File: src/rtl/w_fetch_if.sv
// w_fetch_if: weight-load handshake, SRAM read port and weight-buffer row stream for w_fetch.
interface w_fetch_if #(
    parameter int ROWS = 4,
    parameter int COLS = 4,
    parameter int DW   = 8,
    parameter int AW   = 12
);
    localparam int IW = $clog2(ROWS);
    logic                 i_w_read;
    logic                 i_clr_w;
    logic [AW-1:0]        i_base_addr;
    logic [COLS*DW-1:0]   i_mem_rdata;
    logic                 o_mem_rd_en;
    logic [AW-1:0]        o_mem_addr;
    logic                 o_w_row_valid;
    logic [COLS*DW-1:0]   o_w_row_data;
    logic [IW-1:0]        o_w_row_idx;
    logic                 o_w_done;
    modport slave (
        input  i_w_read, i_clr_w, i_base_addr, i_mem_rdata,
        output o_mem_rd_en, o_mem_addr, o_w_row_valid, o_w_row_data, o_w_row_idx, o_w_done
    );
    modport master (
        output i_w_read, i_clr_w, i_base_addr, i_mem_rdata,
        input  o_mem_rd_en, o_mem_addr, o_w_row_valid, o_w_row_data, o_w_row_idx, o_w_done
    );
endinterface

File: src/rtl/w_fetch.sv
// w_fetch: fetches ROWS weight rows from SRAM on a clr_w request and streams them to the shadow weight buffer.
module w_fetch #(
    parameter int ROWS   = 4,
    parameter int COLS   = 4,
    parameter int DW     = 8,
    parameter int AW     = 12,
    parameter int RD_LAT = 2
) (
    input logic      i_clk,
    input logic      i_rst_n,
    w_fetch_if.slave io_bus
);
    localparam int IW  = $clog2(ROWS);
    localparam int CW  = $clog2(ROWS + 1);
    localparam int DAT = COLS * DW;
    localparam logic [CW-1:0] NR = CW'(ROWS);

    typedef enum logic [1:0] {IDLE, LOAD, DRAIN, DONE} state_t;

    state_t                    r_state;
    logic [AW-1:0]             r_base;
    logic [AW-1:0]             r_addr;
    logic [CW-1:0]             r_issued;
    logic [CW-1:0]             r_recvd;
    logic [RD_LAT-1:0]         r_pv;
    logic [RD_LAT-1:0][IW-1:0] r_pidx;
    logic                      r_rd_en;
    logic                      r_row_valid;
    logic [DAT-1:0]            r_row_data;
    logic [IW-1:0]             r_row_idx;
    logic                      r_done;

    logic w_restart;
    logic w_issue;
    logic w_head;

    assign w_restart = io_bus.i_w_read & io_bus.i_clr_w;
    assign w_issue   = (r_state == LOAD) & io_bus.i_w_read & (r_issued < NR);
    assign w_head    = r_pv[RD_LAT-1];

    always_ff @(posedge i_clk or negedge i_rst_n) begin
        if (!i_rst_n) begin
            r_state     <= IDLE;
            r_base      <= '0;
            r_addr      <= '0;
            r_issued    <= '0;
            r_recvd     <= '0;
            r_pv        <= '0;
            r_pidx      <= '0;
            r_rd_en     <= 1'b0;
            r_row_valid <= 1'b0;
            r_row_data  <= '0;
            r_row_idx   <= '0;
            r_done      <= 1'b0;
        end else if (w_restart) begin
            // the first read leaves with the restart itself; the pipe flush kills every older read
            r_state     <= LOAD;
            r_base      <= io_bus.i_base_addr;
            r_addr      <= io_bus.i_base_addr;
            r_rd_en     <= 1'b1;
            r_issued    <= CW'(1);
            r_recvd     <= '0;
            r_pv        <= '0;
            r_row_valid <= 1'b0;
            r_done      <= 1'b0;
        end else begin
            r_rd_en <= w_issue;
            if (w_issue) begin
                r_addr   <= r_base + AW'(r_issued);
                r_issued <= r_issued + CW'(1);
            end
            r_pv[0]   <= r_rd_en;
            r_pidx[0] <= IW'(r_issued - CW'(1));
            for (int k = RD_LAT - 1; k > 0; k--) begin
                r_pv[k]   <= r_pv[k-1];
                r_pidx[k] <= r_pidx[k-1];
            end
            r_row_valid <= w_head;
            if (w_head) begin
                r_row_data <= io_bus.i_mem_rdata;
                r_row_idx  <= r_pidx[RD_LAT-1];
                r_recvd    <= r_recvd + CW'(1);
            end
            r_state <= (r_state == LOAD && r_issued == NR) ? DRAIN :
                       (r_state == DRAIN && r_recvd == NR) ? DONE : r_state;
            r_done  <= r_done | (r_state == DRAIN && r_recvd == NR);
        end
    end

    assign io_bus.o_mem_rd_en   = r_rd_en;
    assign io_bus.o_mem_addr    = r_addr;
    assign io_bus.o_w_row_valid = r_row_valid;
    assign io_bus.o_w_row_data  = r_row_data;
    assign io_bus.o_w_row_idx   = r_row_idx;
    assign io_bus.o_w_done      = r_done;
endmodule

File: src/flat_wrapper.sv
// flat-port wrapper written by rule: the top's interface ports become plain ports
module w_fetch_flat 
#(
    parameter int ROWS   = 4,
    parameter int COLS   = 4,
    parameter int DW     = 8,
    parameter int AW     = 12,
    parameter int RD_LAT = 2
)
  (i_clk, i_rst_n, io_bus_i_w_read, io_bus_i_clr_w, io_bus_i_base_addr, io_bus_i_mem_rdata, io_bus_o_mem_rd_en, io_bus_o_mem_addr, io_bus_o_w_row_valid, io_bus_o_w_row_data, io_bus_o_w_row_idx, io_bus_o_w_done);
  w_fetch_if #(.ROWS(ROWS), .COLS(COLS), .DW(DW), .AW(AW)) io_bus_i ();
  input logic i_clk;
  input logic i_rst_n;
  input wire logic [$bits(io_bus_i.i_w_read)-1:0] io_bus_i_w_read;
  input wire logic [$bits(io_bus_i.i_clr_w)-1:0] io_bus_i_clr_w;
  input wire logic [$bits(io_bus_i.i_base_addr)-1:0] io_bus_i_base_addr;
  input wire logic [$bits(io_bus_i.i_mem_rdata)-1:0] io_bus_i_mem_rdata;
  output wire logic [$bits(io_bus_i.o_mem_rd_en)-1:0] io_bus_o_mem_rd_en;
  output wire logic [$bits(io_bus_i.o_mem_addr)-1:0] io_bus_o_mem_addr;
  output wire logic [$bits(io_bus_i.o_w_row_valid)-1:0] io_bus_o_w_row_valid;
  output wire logic [$bits(io_bus_i.o_w_row_data)-1:0] io_bus_o_w_row_data;
  output wire logic [$bits(io_bus_i.o_w_row_idx)-1:0] io_bus_o_w_row_idx;
  output wire logic [$bits(io_bus_i.o_w_done)-1:0] io_bus_o_w_done;
  assign io_bus_i.i_w_read = io_bus_i_w_read;
  assign io_bus_i.i_clr_w = io_bus_i_clr_w;
  assign io_bus_i.i_base_addr = io_bus_i_base_addr;
  assign io_bus_i.i_mem_rdata = io_bus_i_mem_rdata;
  assign io_bus_o_mem_rd_en = io_bus_i.o_mem_rd_en;
  assign io_bus_o_mem_addr = io_bus_i.o_mem_addr;
  assign io_bus_o_w_row_valid = io_bus_i.o_w_row_valid;
  assign io_bus_o_w_row_data = io_bus_i.o_w_row_data;
  assign io_bus_o_w_row_idx = io_bus_i.o_w_row_idx;
  assign io_bus_o_w_done = io_bus_i.o_w_done;
  w_fetch #(.ROWS(ROWS), .COLS(COLS), .DW(DW), .AW(AW), .RD_LAT(RD_LAT)) u_core (.i_clk(i_clk), .i_rst_n(i_rst_n), .io_bus(io_bus_i));
endmodule
File: config.mk
export PLATFORM = ihp-sg13g2
export DESIGN_NAME = w_fetch_flat
export DESIGN_NICKNAME = d
export VERILOG_FILES = /design/src/rtl/w_fetch_if.sv /design/src/rtl/w_fetch.sv /design/src/flat_wrapper.sv
export SDC_FILE = /design/constraint.sdc
export NUM_CORES = 1
export LEC_CHECK = 0
export ABC_AREA = 0
export BUFFER_PORTS_ARGS = -buffer_cell sg13g2_buf_2
export CAP_MARGIN = 20
export CORE_ASPECT_RATIO = 2
export CORE_MARGIN = 24
export CORE_UTILIZATION = 50
export DETAILED_ROUTE_END_ITERATION = 10
export GPL_ROUTABILITY_DRIVEN = 1
export GPL_TIMING_DRIVEN = 0
export PLACE_DENSITY = 0.78
export SLEW_MARGIN = 20
export SYNTH_ARGS = -nofsm -noshare
export SYNTH_HDL_FRONTEND = slang
export SYNTH_SLANG_ARGS = --single-unit
File: constraint.sdc
create_clock -name i_clk -period 2.7 [get_ports i_clk]
set_input_delay 0.54 -clock i_clk [delete_from_list [all_inputs] [get_ports i_clk]]
set_output_delay 0.54 -clock i_clk [all_outputs]
set_load 0.02 [all_outputs]
==> flow_summary.json, run 1 <==
{
  "viasPerCell": 6.08,
  "critPathLaunchType": "register",
  "setup_repair_after_global_routing_missed_its_margin": "no",
  "synth_top_cells_by_area": "sg13g2_dfrbpq_1 64%, sg13g2_mux2_1 14%, sg13g2_o21ai_1 3.3%",
  "placedCellCount": 369,
  "synth_warnings": 1,
  "cts_made_buffers": 17,
  "maxSlewViolCount": 0,
  "port_buffers": 96,
  "cts_root_buffer": "sg13g2_buf_8",
  "hold_viol_final": 0,
  "post-cts-setup-buffer-count": 0,
  "synth.distinct_cells": 27,
  "tightestPinTransition_ns": 0.246,
  "syn-instance-count": 251,
  "violated_checks": "max-fanout violations",
  "standard_cell_rows": 39,
  "post_synth_instance_area_sq_um": 5770,
  "cts_resized": 0,
  "antenna_diode_instance_count": 0,
  "portion_of_the_post_synthesis_area_used_by_sequential_elements_pct": 63.7,
  "finalCriticalPeriod_ns": 1.55,
  "outcome": "finished, violations left",
  "post_synth_xor_area_fraction_pct": 4.53,
  "number_of_sinks_driven_by_the_clock_tree": 75,
  "share_of_synthesized_area_spent_on_multiplexers_pct": 13.8,
  "clkSlewWorstSetupHoldPaths_ns": 0.03,
  "synth_compound_gate_area_share_pct": 6.70,
  "first_global_vias": 2539,
  "cts.htree.levels": 4,
  "clock_latency_ns": 0.29,
  "drv_fanout": 1,
  "drc_errors": 0,
  "initial_core_util_pct": 51.6,
  "setup_violations": 0,
  "pin_count_of_the_biggest_net_entering_global_routing": 17,
  "irDropWorstVdd_mv": 3.62,
  "worst_ep_required_time_ns": 2.86,
  "sum_of_negative_setup_slack_ns": 0,
  "p_total_mw": 4.65,
  "holdCritPathClass": "register to register",
  "dr.pass1.iters": 4,
  "fin_nets": 436,
  "post_route_cells_drive_above_1_share_pct": 32.0,
  "wire_per_inst_um": 31.1,
  "antenna_violating_nets_post_route": 0,
  "layout_worst_path_cycle_share_pct": 57.3,
  "critical_path.cell_chain": "buf_8 > buf_1 > a22oi_1 > o21ai_1 > buf_4 > buf_1 > nand4_1 > xor2_1 > o21ai_1",
  "post_synth_top_area_cell": "sg13g2_dfrbpq_1",
  "synth_comb_area_leader": "multiplexers",
  "die_height_um": 200,
  "drv_cap": 0,
  "gp_congestion": 0.569,
  "clock-skew-final_ns": 0.00326,
  "syn_nets": 299,
  "postLayoutCoreUtil_pct": 67.7,
  "fill_cells": 499,
  "setup_slack_after_layout_ns": 1.15,
  "boundaryPins": 97,
  "cp.arrival_ns": 1.70,
  "detailedPlace.worstSlack_ns": 1.01,
  "cts-hold-fix-buffers": 0,
  "yosys.area_share.simple_pct": 7.93,
  "finalInstanceArea_sq_um": 7570,
  "route.final.wire_length_um": 12200,
  "dp.final_hpwl_um": 9720,
  "post_layout_nonfiller_instances": 391,
  "power-per-cell-area_nw_per_um2": 613,
  "critical-path-max-stage-delay_ns": 0.19,
  "num_vias": 2378,
  "detailedRoute.firstIterationViolations": 139,
  "cpMaxStageDelayCell": "sg13g2_dfrbpq_1",
  "crit_path_end_kind": "register",
  "syn_avg_cell_area_sq_um": 23.0,
  "grt_use_total_pct": 7.07,
  "critPathKind": "register to register",
  "tap-cell-count": 0,
  "die_x_um": 124,
  "hold-worst-slack_ns": 0.260,
  "first_pass_grt_wire_length_um": 18500,
  "ys_ff_latch": 75,
  "clock_tree.buffer_depth": 2,
  "grt_antenna_before_repair": 0,
  "total_leakage_power_nw": 292,
  "global_route.overflow_total": 0,
  "core_region_area_sq_um": 11200,
  "fmax_mhz": 646,
  "design.die.area_sq_um": 24800,
  "area_added_between_synthesis_and_finish_pct": 31.3,
  "synth_top_cell_area_share_pct": 63.7,
  "place_area_sq_um": 6800,
  "path_max_fanout": 8,
  "cts_tree": "built",
  "max_slew_margin_pct": 90.2
}
routing by layer:
metal   wire [um]  track usage (%)
Metal4        383            0.229
Metal3       5240             10.5
Metal2       6540             18.7
Metal5          0                0
final timing paths:
path / startpoint / cells past startpoint / slack (ns) / to
setup / recovery: u_core.r_issued[0] / 9 / 1.15 / u_core.io_bus.o_mem_addr[7]
hold / removal: u_core.r_pv[0] / 1 / 0.26 / u_core.r_pv[1]
setup reg to reg: u_core.r_issued[0] / 9 / 1.15 / u_core.io_bus.o_mem_addr[7]
hold reg to reg: u_core.r_pv[0] / 1 / 0.26 / u_core.r_pv[1]
max in group asynchronous: i_rst_n / 4 / 1.46 / u_core.io_bus.o_w_row_data[18]
min in group asynchronous: i_rst_n / 2 / 0.56 / u_core.r_pv[0]
area by class of cell:
class	count	area, sq um	area share [%]
Buffer	12	134	1.77
Clock buffer	17	749	9.89
Clock inverter	5	27.2	0.359
Inverter	10	54.4	0.719
Multi-Input combinational cell	154	1900	25.1
Sequential cell	75	3670	48.5
Timing Repair Buffer	118	1030	13.6
where the power goes:
group	internal (mW)	switching [mW]
logic	0.527	0.590
registers	2.12	0.161
clock network	0.890	0.360
total	3.53	1.11
synthesized netlist by cell type:
| library cell | count |
|---|---|
| sg13g2_a21o_1 | 2 |
| sg13g2_nand2_2 | 1 |
| sg13g2_o21ai_1 | 21 |
| sg13g2_nor2_2 | 2 |
| sg13g2_dfrbpq_1 | 75 |
| sg13g2_buf_1 | 5 |
| sg13g2_buf_4 | 1 |
| sg13g2_and2_1 | 3 |
| sg13g2_nand2b_2 | 1 |
| sg13g2_nand2b_1 | 1 |
| sg13g2_nor3_1 | 2 |
| sg13g2_xor2_1 | 10 |
| sg13g2_nor3_2 | 1 |
| sg13g2_nor2_1 | 12 |
| sg13g2_buf_2 | 4 |
| sg13g2_inv_1 | 10 |
| sg13g2_nand2_1 | 16 |
| sg13g2_buf_8 | 2 |
| sg13g2_xnor2_1 | 8 |
| sg13g2_nand3b_1 | 2 |
| sg13g2_nand4_1 | 4 |
| sg13g2_nand3_1 | 4 |
| sg13g2_mux2_1 | 44 |
| sg13g2_a22oi_1 | 9 |
| sg13g2_a21oi_1 | 8 |
| sg13g2_nor2b_1 | 1 |
| sg13g2_nor4_1 | 2 |
placed cells by master (no fill, tap or decap):
cell and instances:
sg13g2_buf_2 100, sg13g2_dfrbpq_1 75, sg13g2_mux2_1 44, sg13g2_buf_1 27, sg13g2_o21ai_1 21, sg13g2_nand2_1 16, sg13g2_buf_16 16, sg13g2_inv_1 15
sg13g2_nor2_1 12, sg13g2_xor2_1 10, sg13g2_a22oi_1 9, sg13g2_a21oi_1 8, sg13g2_xnor2_1 8, sg13g2_nand3_1 4, sg13g2_nand4_1 4, sg13g2_and2_1 3
sg13g2_buf_8 3, sg13g2_nand3b_1 2, sg13g2_nor2_2 2, sg13g2_nor4_1 2, sg13g2_nor3_1 2, sg13g2_a21o_1 2, sg13g2_nand2_2 1, sg13g2_nor2b_1 1
sg13g2_nand2b_2 1, sg13g2_buf_4 1, sg13g2_nor3_2 1, sg13g2_nand2b_1 1
worst max-delay path: cells and delay by family (launching register included):
family | cells | cell delay, ns
AOI/OAI and AO/OA | 3 | 0.37
xor gates and xnor gates | 1 | 0.13
buffers and inverters | 4 | 0.53
DFF | 1 | 0.19
and+or+nand+nor | 1 | 0.18
cell families (layout without fill, tap and decap cells):
family          Yosys count  in the layout
flops                    75             75
simple gates             52             52
mux                      44             44
compound gates           40             40
buf+inv                  22            162
xor+xnor                 18             18
sequential cells by signal (all words and copies together), names as in the netlist, 2 cells and up:
name,count
u_core.io_bus.o_mem_addr,12
u_core.r_pidx,4
u_core.r_pv,2
u_core.r_base,12
u_core.io_bus.o_w_row_idx,2
u_core.r_recvd,3
u_core.r_state,2
u_core.io_bus.o_w_row_data,32
u_core.r_issued,3
No activity file was read; power rests on OpenSTA's default activity.
==> run 2, diff against run 1 <==
==> constraint.sdc (replaced) <==
create_clock -name i_clk -period 1.5 [get_ports i_clk]
set_input_delay 0.3 -clock i_clk [delete_from_list [all_inputs] [get_ports i_clk]]
set_output_delay 0.3 -clock i_clk [all_outputs]
set_load 0.02 [all_outputs]
==> run 2 against run 1 <==
Against the previous run:
- the run still ends with max-fanout violations unresolved
- sequential share of layout area about the same
- critical path depth unchanged
- combinational power up 80%
- cell count unchanged
- clock-buffer cell count unchanged
- largest cell class unchanged
- worst hold slack worse by 0.074 ns
- clock skew about the same
- largest power group unchanged
==> flow_summary.json, run 2 (synthesis gave the netlist of run 1 again) <==
{
  "hold-worst-slack_ns": 0.187,
  "post_layout_nonfiller_instances": 391,
  "num_vias": 2393,
  "cts.htree.levels": 4,
  "standard_cell_rows": 39,
  "irDropWorstVdd_mv": 6.53,
  "port_buffers": 96,
  "gp_congestion": 0.569,
  "critical_path.cell_chain": "buf_8 > buf_2 > a22oi_1 > o21ai_1 > buf_4 > buf_2 > nand4_1 > xor2_1 > o21ai_1",
  "dr.pass1.iters": 4,
  "regToRegEndpoint": "u_core.io_bus.o_mem_addr[10]",
  "p_total_mw": 8.37,
  "cts_made_buffers": 17,
  "placedCellCount": 369,
  "clkSlewWorstSetupHoldPaths_ns": 0.03,
  "total_leakage_power_nw": 292,
  "sum_of_negative_setup_slack_ns": 0,
  "route.final.wire_length_um": 12200,
  "pin_count_of_the_biggest_net_entering_global_routing": 17,
  "core_region_area_sq_um": 11200,
  "critPathKind": "register to register",
  "worst_r2r_startpoint": "u_core.r_issued[0]",
  "dp.final_hpwl_um": 9720,
  "max_slew_margin_pct": 90.1,
  "number_of_sinks_driven_by_the_clock_tree": 75,
  "fmax_mhz": 711,
  "hold_viol_final": 0,
  "holdCritPathClass": "primary input to register",
  "most_common_cell_after_layout_fill_and_taps_aside": "sg13g2_buf_2",
  "violated_checks": "max-fanout violations",
  "place_area_sq_um": 6800,
  "global_route.overflow_total": 0,
  "sequential_cell_area_sq_um": 3670,
  "worst_ep_required_time_ns": 1.66,
  "first_global_vias": 2533,
  "layout_worst_path_cycle_share_pct": 93.7,
  "post-cts-setup-buffer-count": 0,
  "largest_register_ff_count": 32,
  "critical_path_buf_inv_count": 4,
  "wire_per_inst_um": 31.1,
  "maxSlewViolCount": 0,
  "cp.arrival_ns": 1.57,
  "outcome": "finished, violations left",
  "viasPerCell": 6.12,
  "timing.hold.worst_path_depth": 3,
  "setup_repair_after_global_routing_missed_its_margin": "no",
  "drc_errors": 0,
  "setup_violations": 0,
  "finalInstanceArea_sq_um": 7580,
  "path_max_fanout": 8,
  "clock-skew-final_ns": 0.00297,
  "ff_to_ff_setup_slack_ns": 0.09,
  "die_height_um": 200,
  "critical-path-top-delay-family": "buffers and inverters",
  "cpMaxStageDelayCell": "sg13g2_dfrbpq_1",
  "boundaryPins": 97,
  "finalCriticalPeriod_ns": 1.41,
  "area_added_between_synthesis_and_finish_pct": 31.4,
  "fill_cells": 498,
  "crit_path_end_kind": "register",
  "antenna_violating_nets_post_route": 0,
  "power-per-cell-area_nw_per_um2": 1100,
  "cts-hold-fix-buffers": 0,
  "hold_path.startpoint": "io_bus_i_base_addr[3]",
  "initial_core_util_pct": 51.6,
  "clock_latency_ns": 0.29,
  "design.die.area_sq_um": 24800,
  "postLayoutCoreUtil_pct": 67.8,
  "tap-cell-count": 0,
  "endpoint_with_the_worst_hold_slack": "u_core.r_base[3]",
  "highest_count_cells_in_the_layout_ignoring_fill_and_taps": "102 x sg13g2_buf_2, 75 x sg13g2_dfrbpq_1, 44 x sg13g2_mux2_1",
  "clock_tree.buffer_depth": 2,
  "detailedPlace.worstSlack_ns": 0.0162,
  "drv_cap": 0,
  "cts_tree": "built",
  "fin_nets": 436,
  "combined_area_of_the_multi_input_logic_cells_sq_um": 1900,
  "timing.reg2reg.worst_path_depth": 9,
  "first_pass_grt_wire_length_um": 18500,
  "grt_use_total_pct": 7.08,
  "drv_fanout": 1,
  "critical-path-max-stage-delay_ns": 0.19,
  "post_route_cells_drive_above_1_share_pct": 32.5,
  "grt_antenna_before_repair": 0,
  "setup_slack_after_layout_ns": 0.0943,
  "tightestPinTransition_ns": 0.249,
  "detailedRoute.firstIterationViolations": 182,
  "die_x_um": 124,
  "critPathLaunchType": "register",
  "antenna_diode_instance_count": 0,
  "cts_root_buffer": "sg13g2_buf_8"
}
[run 2: cell types whose count changed in the layout (fill, tap and decap cells not counted)]
| cell | delta |
|---|---|
| sg13g2_buf_1 | -2 |
| sg13g2_buf_2 | +2 |
[run 2: what timing repair did]
item                                    4_1_cts  5_1_grt
endpoints found under the setup margin        4        4
gates resized for setup                       1        1
pin swaps                                     1        1
[run 2: tightest hold or removal path: stages]
cell and delay (ns):
sg13g2_buf_2 0.06, sg13g2_nand2_1 0.04, sg13g2_o21ai_1 0.04
[run 2: routing by layer]
layer   GRT usage, %  vias up  routed length (um)
Metal5             0        -                   0
Metal4         0.229        0                 283
Metal3          10.4       41                5240
Metal2          18.7     1138                6640
Metal1             -     1214                   -
[run 2: layout make-up]
type	instances	share of cell area, %
Inverter	10	0.718
Buffer	12	1.77
Clock inverter	5	0.359
Clock buffer	17	9.89
Sequential cell	75	48.5
Timing Repair Buffer	118	13.6
Multi-Input combinational cell	154	25.1
[run 2: worst max-delay path by stage]
stage                     cells after the start  slack [ns]                from                              to
after floorplan                               5        0.48      io_bus_i_clr_w  u_core.io_bus.o_w_row_data[10]
after global placement                        1        0.05             i_rst_n  u_core.io_bus.o_w_row_data[26]
after detailed placement                      9        0.02  u_core.r_issued[0]     u_core.io_bus.o_mem_addr[7]
after CTS                                     9        0.04  u_core.r_issued[0]     u_core.io_bus.o_mem_addr[7]
after global routing                          9        0.01  u_core.r_issued[0]    u_core.io_bus.o_mem_addr[10]
final                                         9        0.09  u_core.r_issued[0]    u_core.io_bus.o_mem_addr[10]
[run 2: power breakdown]
group	switching (mW)	internal [mW]
Combinational	1.06	0.954
Clock	0.649	1.60
Sequential	0.291	3.81
==> run 3, diff against run 2 <==
--- a/config.mk
+++ b/config.mk
@@ -9,11 +9,9 @@
 export BUFFER_PORTS_ARGS = -buffer_cell sg13g2_buf_2
 export CAP_MARGIN = 20
 export CORE_ASPECT_RATIO = 2
-export CORE_MARGIN = 24
 export CORE_UTILIZATION = 50
 export DETAILED_ROUTE_END_ITERATION = 10
 export GPL_ROUTABILITY_DRIVEN = 1
-export GPL_TIMING_DRIVEN = 0
 export PLACE_DENSITY = 0.78
 export SLEW_MARGIN = 20
 export SYNTH_ARGS = -nofsm -noshare
==> run 3 against run 2 <==
Against the previous run:
- the flow still finishes with violations (max-fanout violations)
- via count shrank 5.1%
- non-clock buffer count is 6 lower
- cell count fell by 1.5%
- global-route usage grew 0.82 points
- worst setup slack improved by 0.18 ns
- register-to-register slack improved by 0.18 ns
- clock skew increased by 0.0033 ns
- sequential share of layout area rose by 0.46 points
- die area decreased by 16%
- critical path type unchanged
- largest cell class unchanged
==> flow_summary.json, run 3 (synthesis gave the netlist of run 1 again) <==
{
  "cts_made_buffers": 17,
  "hold_viol_final": 0,
  "first_pass_grt_wire_length_um": 17100,
  "boundaryPins": 97,
  "path_max_fanout": 8,
  "critical_path.cell_chain": "a22oi_1 > o21ai_1 > buf_1 > nand4_1 > xor2_1 > o21ai_1",
  "wire_per_inst_um": 28.4,
  "setup_repair_after_global_routing_missed_its_margin": "no",
  "worst_ep_required_time_ns": 1.66,
  "num_vias": 2271,
  "number_of_sinks_driven_by_the_clock_tree": 75,
  "cts-hold-fix-buffers": 0,
  "antenna_violating_nets_post_route": 0,
  "hold_path.startpoint": "io_bus_i_base_addr[0]",
  "critPathKind": "register to register",
  "standard_cell_rows": 39,
  "total_leakage_power_nw": 288,
  "port_buffers": 96,
  "sum_of_negative_setup_slack_ns": 0,
  "cts_resized": 0,
  "post_layout_nonfiller_instances": 385,
  "postLayoutCoreUtil_pct": 67.6,
  "area_added_between_synthesis_and_finish_pct": 30.2,
  "first_global_vias": 2451,
  "metal3RoutedLength_um": 4500,
  "pin_count_of_the_biggest_net_entering_global_routing": 17,
  "largest_register_ff_count": 32,
  "metal4_length_um": 171,
  "timing.hold.worst_path_depth": 3,
  "cts.htree.levels": 4,
  "placedCellCount": 363,
  "crit_path_end_kind": "register",
  "critical-path-top-delay-family": "compound AO/OA/AOI/OAI gates",
  "cts_tree": "built",
  "hold-worst-slack_ns": 0.185,
  "clock_tree.buffer_depth": 2,
  "tightestPinTransition_ns": 0.254,
  "tap-cell-count": 0,
  "fmax_mhz": 816,
  "worst_r2r_startpoint": "u_core.r_issued[1]",
  "global_route.overflow_total": 0,
  "clock_latency_ns": 0.29,
  "dp.final_hpwl_um": 8740,
  "setup_violations": 0,
  "timing.reg2reg.worst_path_depth": 6,
  "post_route_cells_drive_above_1_share_pct": 31.9,
  "clkSlewWorstSetupHoldPaths_ns": 0.03,
  "detailedRoute.firstIterationViolations": 109,
  "die_height_um": 187,
  "power-per-cell-area_nw_per_um2": 1100,
  "cts_root_buffer": "sg13g2_buf_8",
  "maxSlewViolCount": 0,
  "post-cts-setup-buffer-count": 0,
  "ff_to_ff_setup_slack_ns": 0.27,
  "layout_worst_path_cycle_share_pct": 81.7,
  "endpoint_with_the_worst_hold_slack": "u_core.r_base[0]",
  "fin_nets": 430,
  "grt_use_total_pct": 7.89,
  "cpMaxStageDelayCell": "sg13g2_dfrbpq_1",
  "drc_errors": 0,
  "clock-skew-final_ns": 0.00626,
  "viasPerCell": 5.90,
  "critical-path-max-stage-delay_ns": 0.26,
  "regToRegEndpoint": "u_core.io_bus.o_mem_addr[7]",
  "max_slew_margin_pct": 89.9,
  "die_x_um": 111,
  "gp_congestion": 0.485,
  "wirelength_metal2_um": 6240,
  "cp.arrival_ns": 1.39,
  "dr.pass1.iters": 4,
  "design.die.area_sq_um": 20700,
  "critical_path_buf_inv_count": 1,
  "violated_checks": "max-fanout violations",
  "route.final.wire_length_um": 10900,
  "antenna_diode_instance_count": 0,
  "core_region_area_sq_um": 11100,
  "drv_cap": 0,
  "irDropWorstVdd_mv": 22.4,
  "outcome": "finished, violations left",
  "grt_antenna_before_repair": 0,
  "drv_fanout": 1,
  "initial_core_util_pct": 51.9,
  "finalCriticalPeriod_ns": 1.23,
  "highest_count_cells_in_the_layout_ignoring_fill_and_taps": "100 x sg13g2_buf_2, 75 x sg13g2_dfrbpq_1, 44 x sg13g2_mux2_1",
  "critPathLaunchType": "register",
  "path_common_cell": "sg13g2_o21ai_1",
  "holdCritPathClass": "primary input to register",
  "most_common_cell_after_layout_fill_and_taps_aside": "sg13g2_buf_2"
}
## run 3: worst reg2reg max path, delay by kind of cell (launching register included)
kind / cells / stage delay [ns]
AO/OA/AOI/OAI: 3 / 0.38
XOR/XNOR: 1 / 0.13
buffers and inverters: 1 / 0.18
flip-flops: 1 / 0.26
AND/OR/NAND/NOR: 1 / 0.16
## run 3: worst max path at each step
stage                  startpoint                             end  slack, ns  cells past startpoint
6_report       u_core.r_issued[1]     u_core.io_bus.o_mem_addr[7]       0.27                      6
5_1_grt        u_core.r_issued[1]     u_core.io_bus.o_mem_addr[6]       0.11                      6
4_1_cts        u_core.r_issued[1]    u_core.io_bus.o_mem_addr[10]       0.26                      6
3_5_place_dp   u_core.r_issued[1]    u_core.io_bus.o_mem_addr[10]       0.26                      6
3_3_place_gp   u_core.r_issued[1]     u_core.io_bus.o_mem_addr[7]       0.31                      6
2_1_floorplan      io_bus_i_clr_w  u_core.io_bus.o_w_row_data[10]       0.48                      5
## run 3: power breakdown
part | total, mW | switching (mW) | internal [mW]
clock | 2.24 | 0.636 | 1.60
sequential | 4.14 | 0.324 | 3.81
combinational | 1.89 | 0.998 | 0.889
## run 3: area by class of cell
class                   count  area [sq um]
inverters                  10          54.4
multi-input cells         154          1900
flip-flops and latches     75          3670
fillers                   509          3600
clock buffers              17           749
repair buffers            124          1100
clock inverters             5          27.2
## run 3: through the flow
stage,setup WS (ns),power (mW),area [sq um]
2_1_floorplan,0.484,5.29,5770
3_3_place_gp,0.310,6.02,6730
3_5_place_dp,0.256,6.06,6730
4_1_cts,0.258,8.33,7510
5_1_grt,0.113,8.62,7510
6_report,0.275,8.26,7510
## run 3: per-layer routing
metal   up-vias  GRT usage, %  part of all wire [%]
Metal1     1196             -                     -
Metal2     1038          21.6                    57
Metal3       37          11.3                    41
Metal4        0             0                   1.6
Metal5        -             0                     0
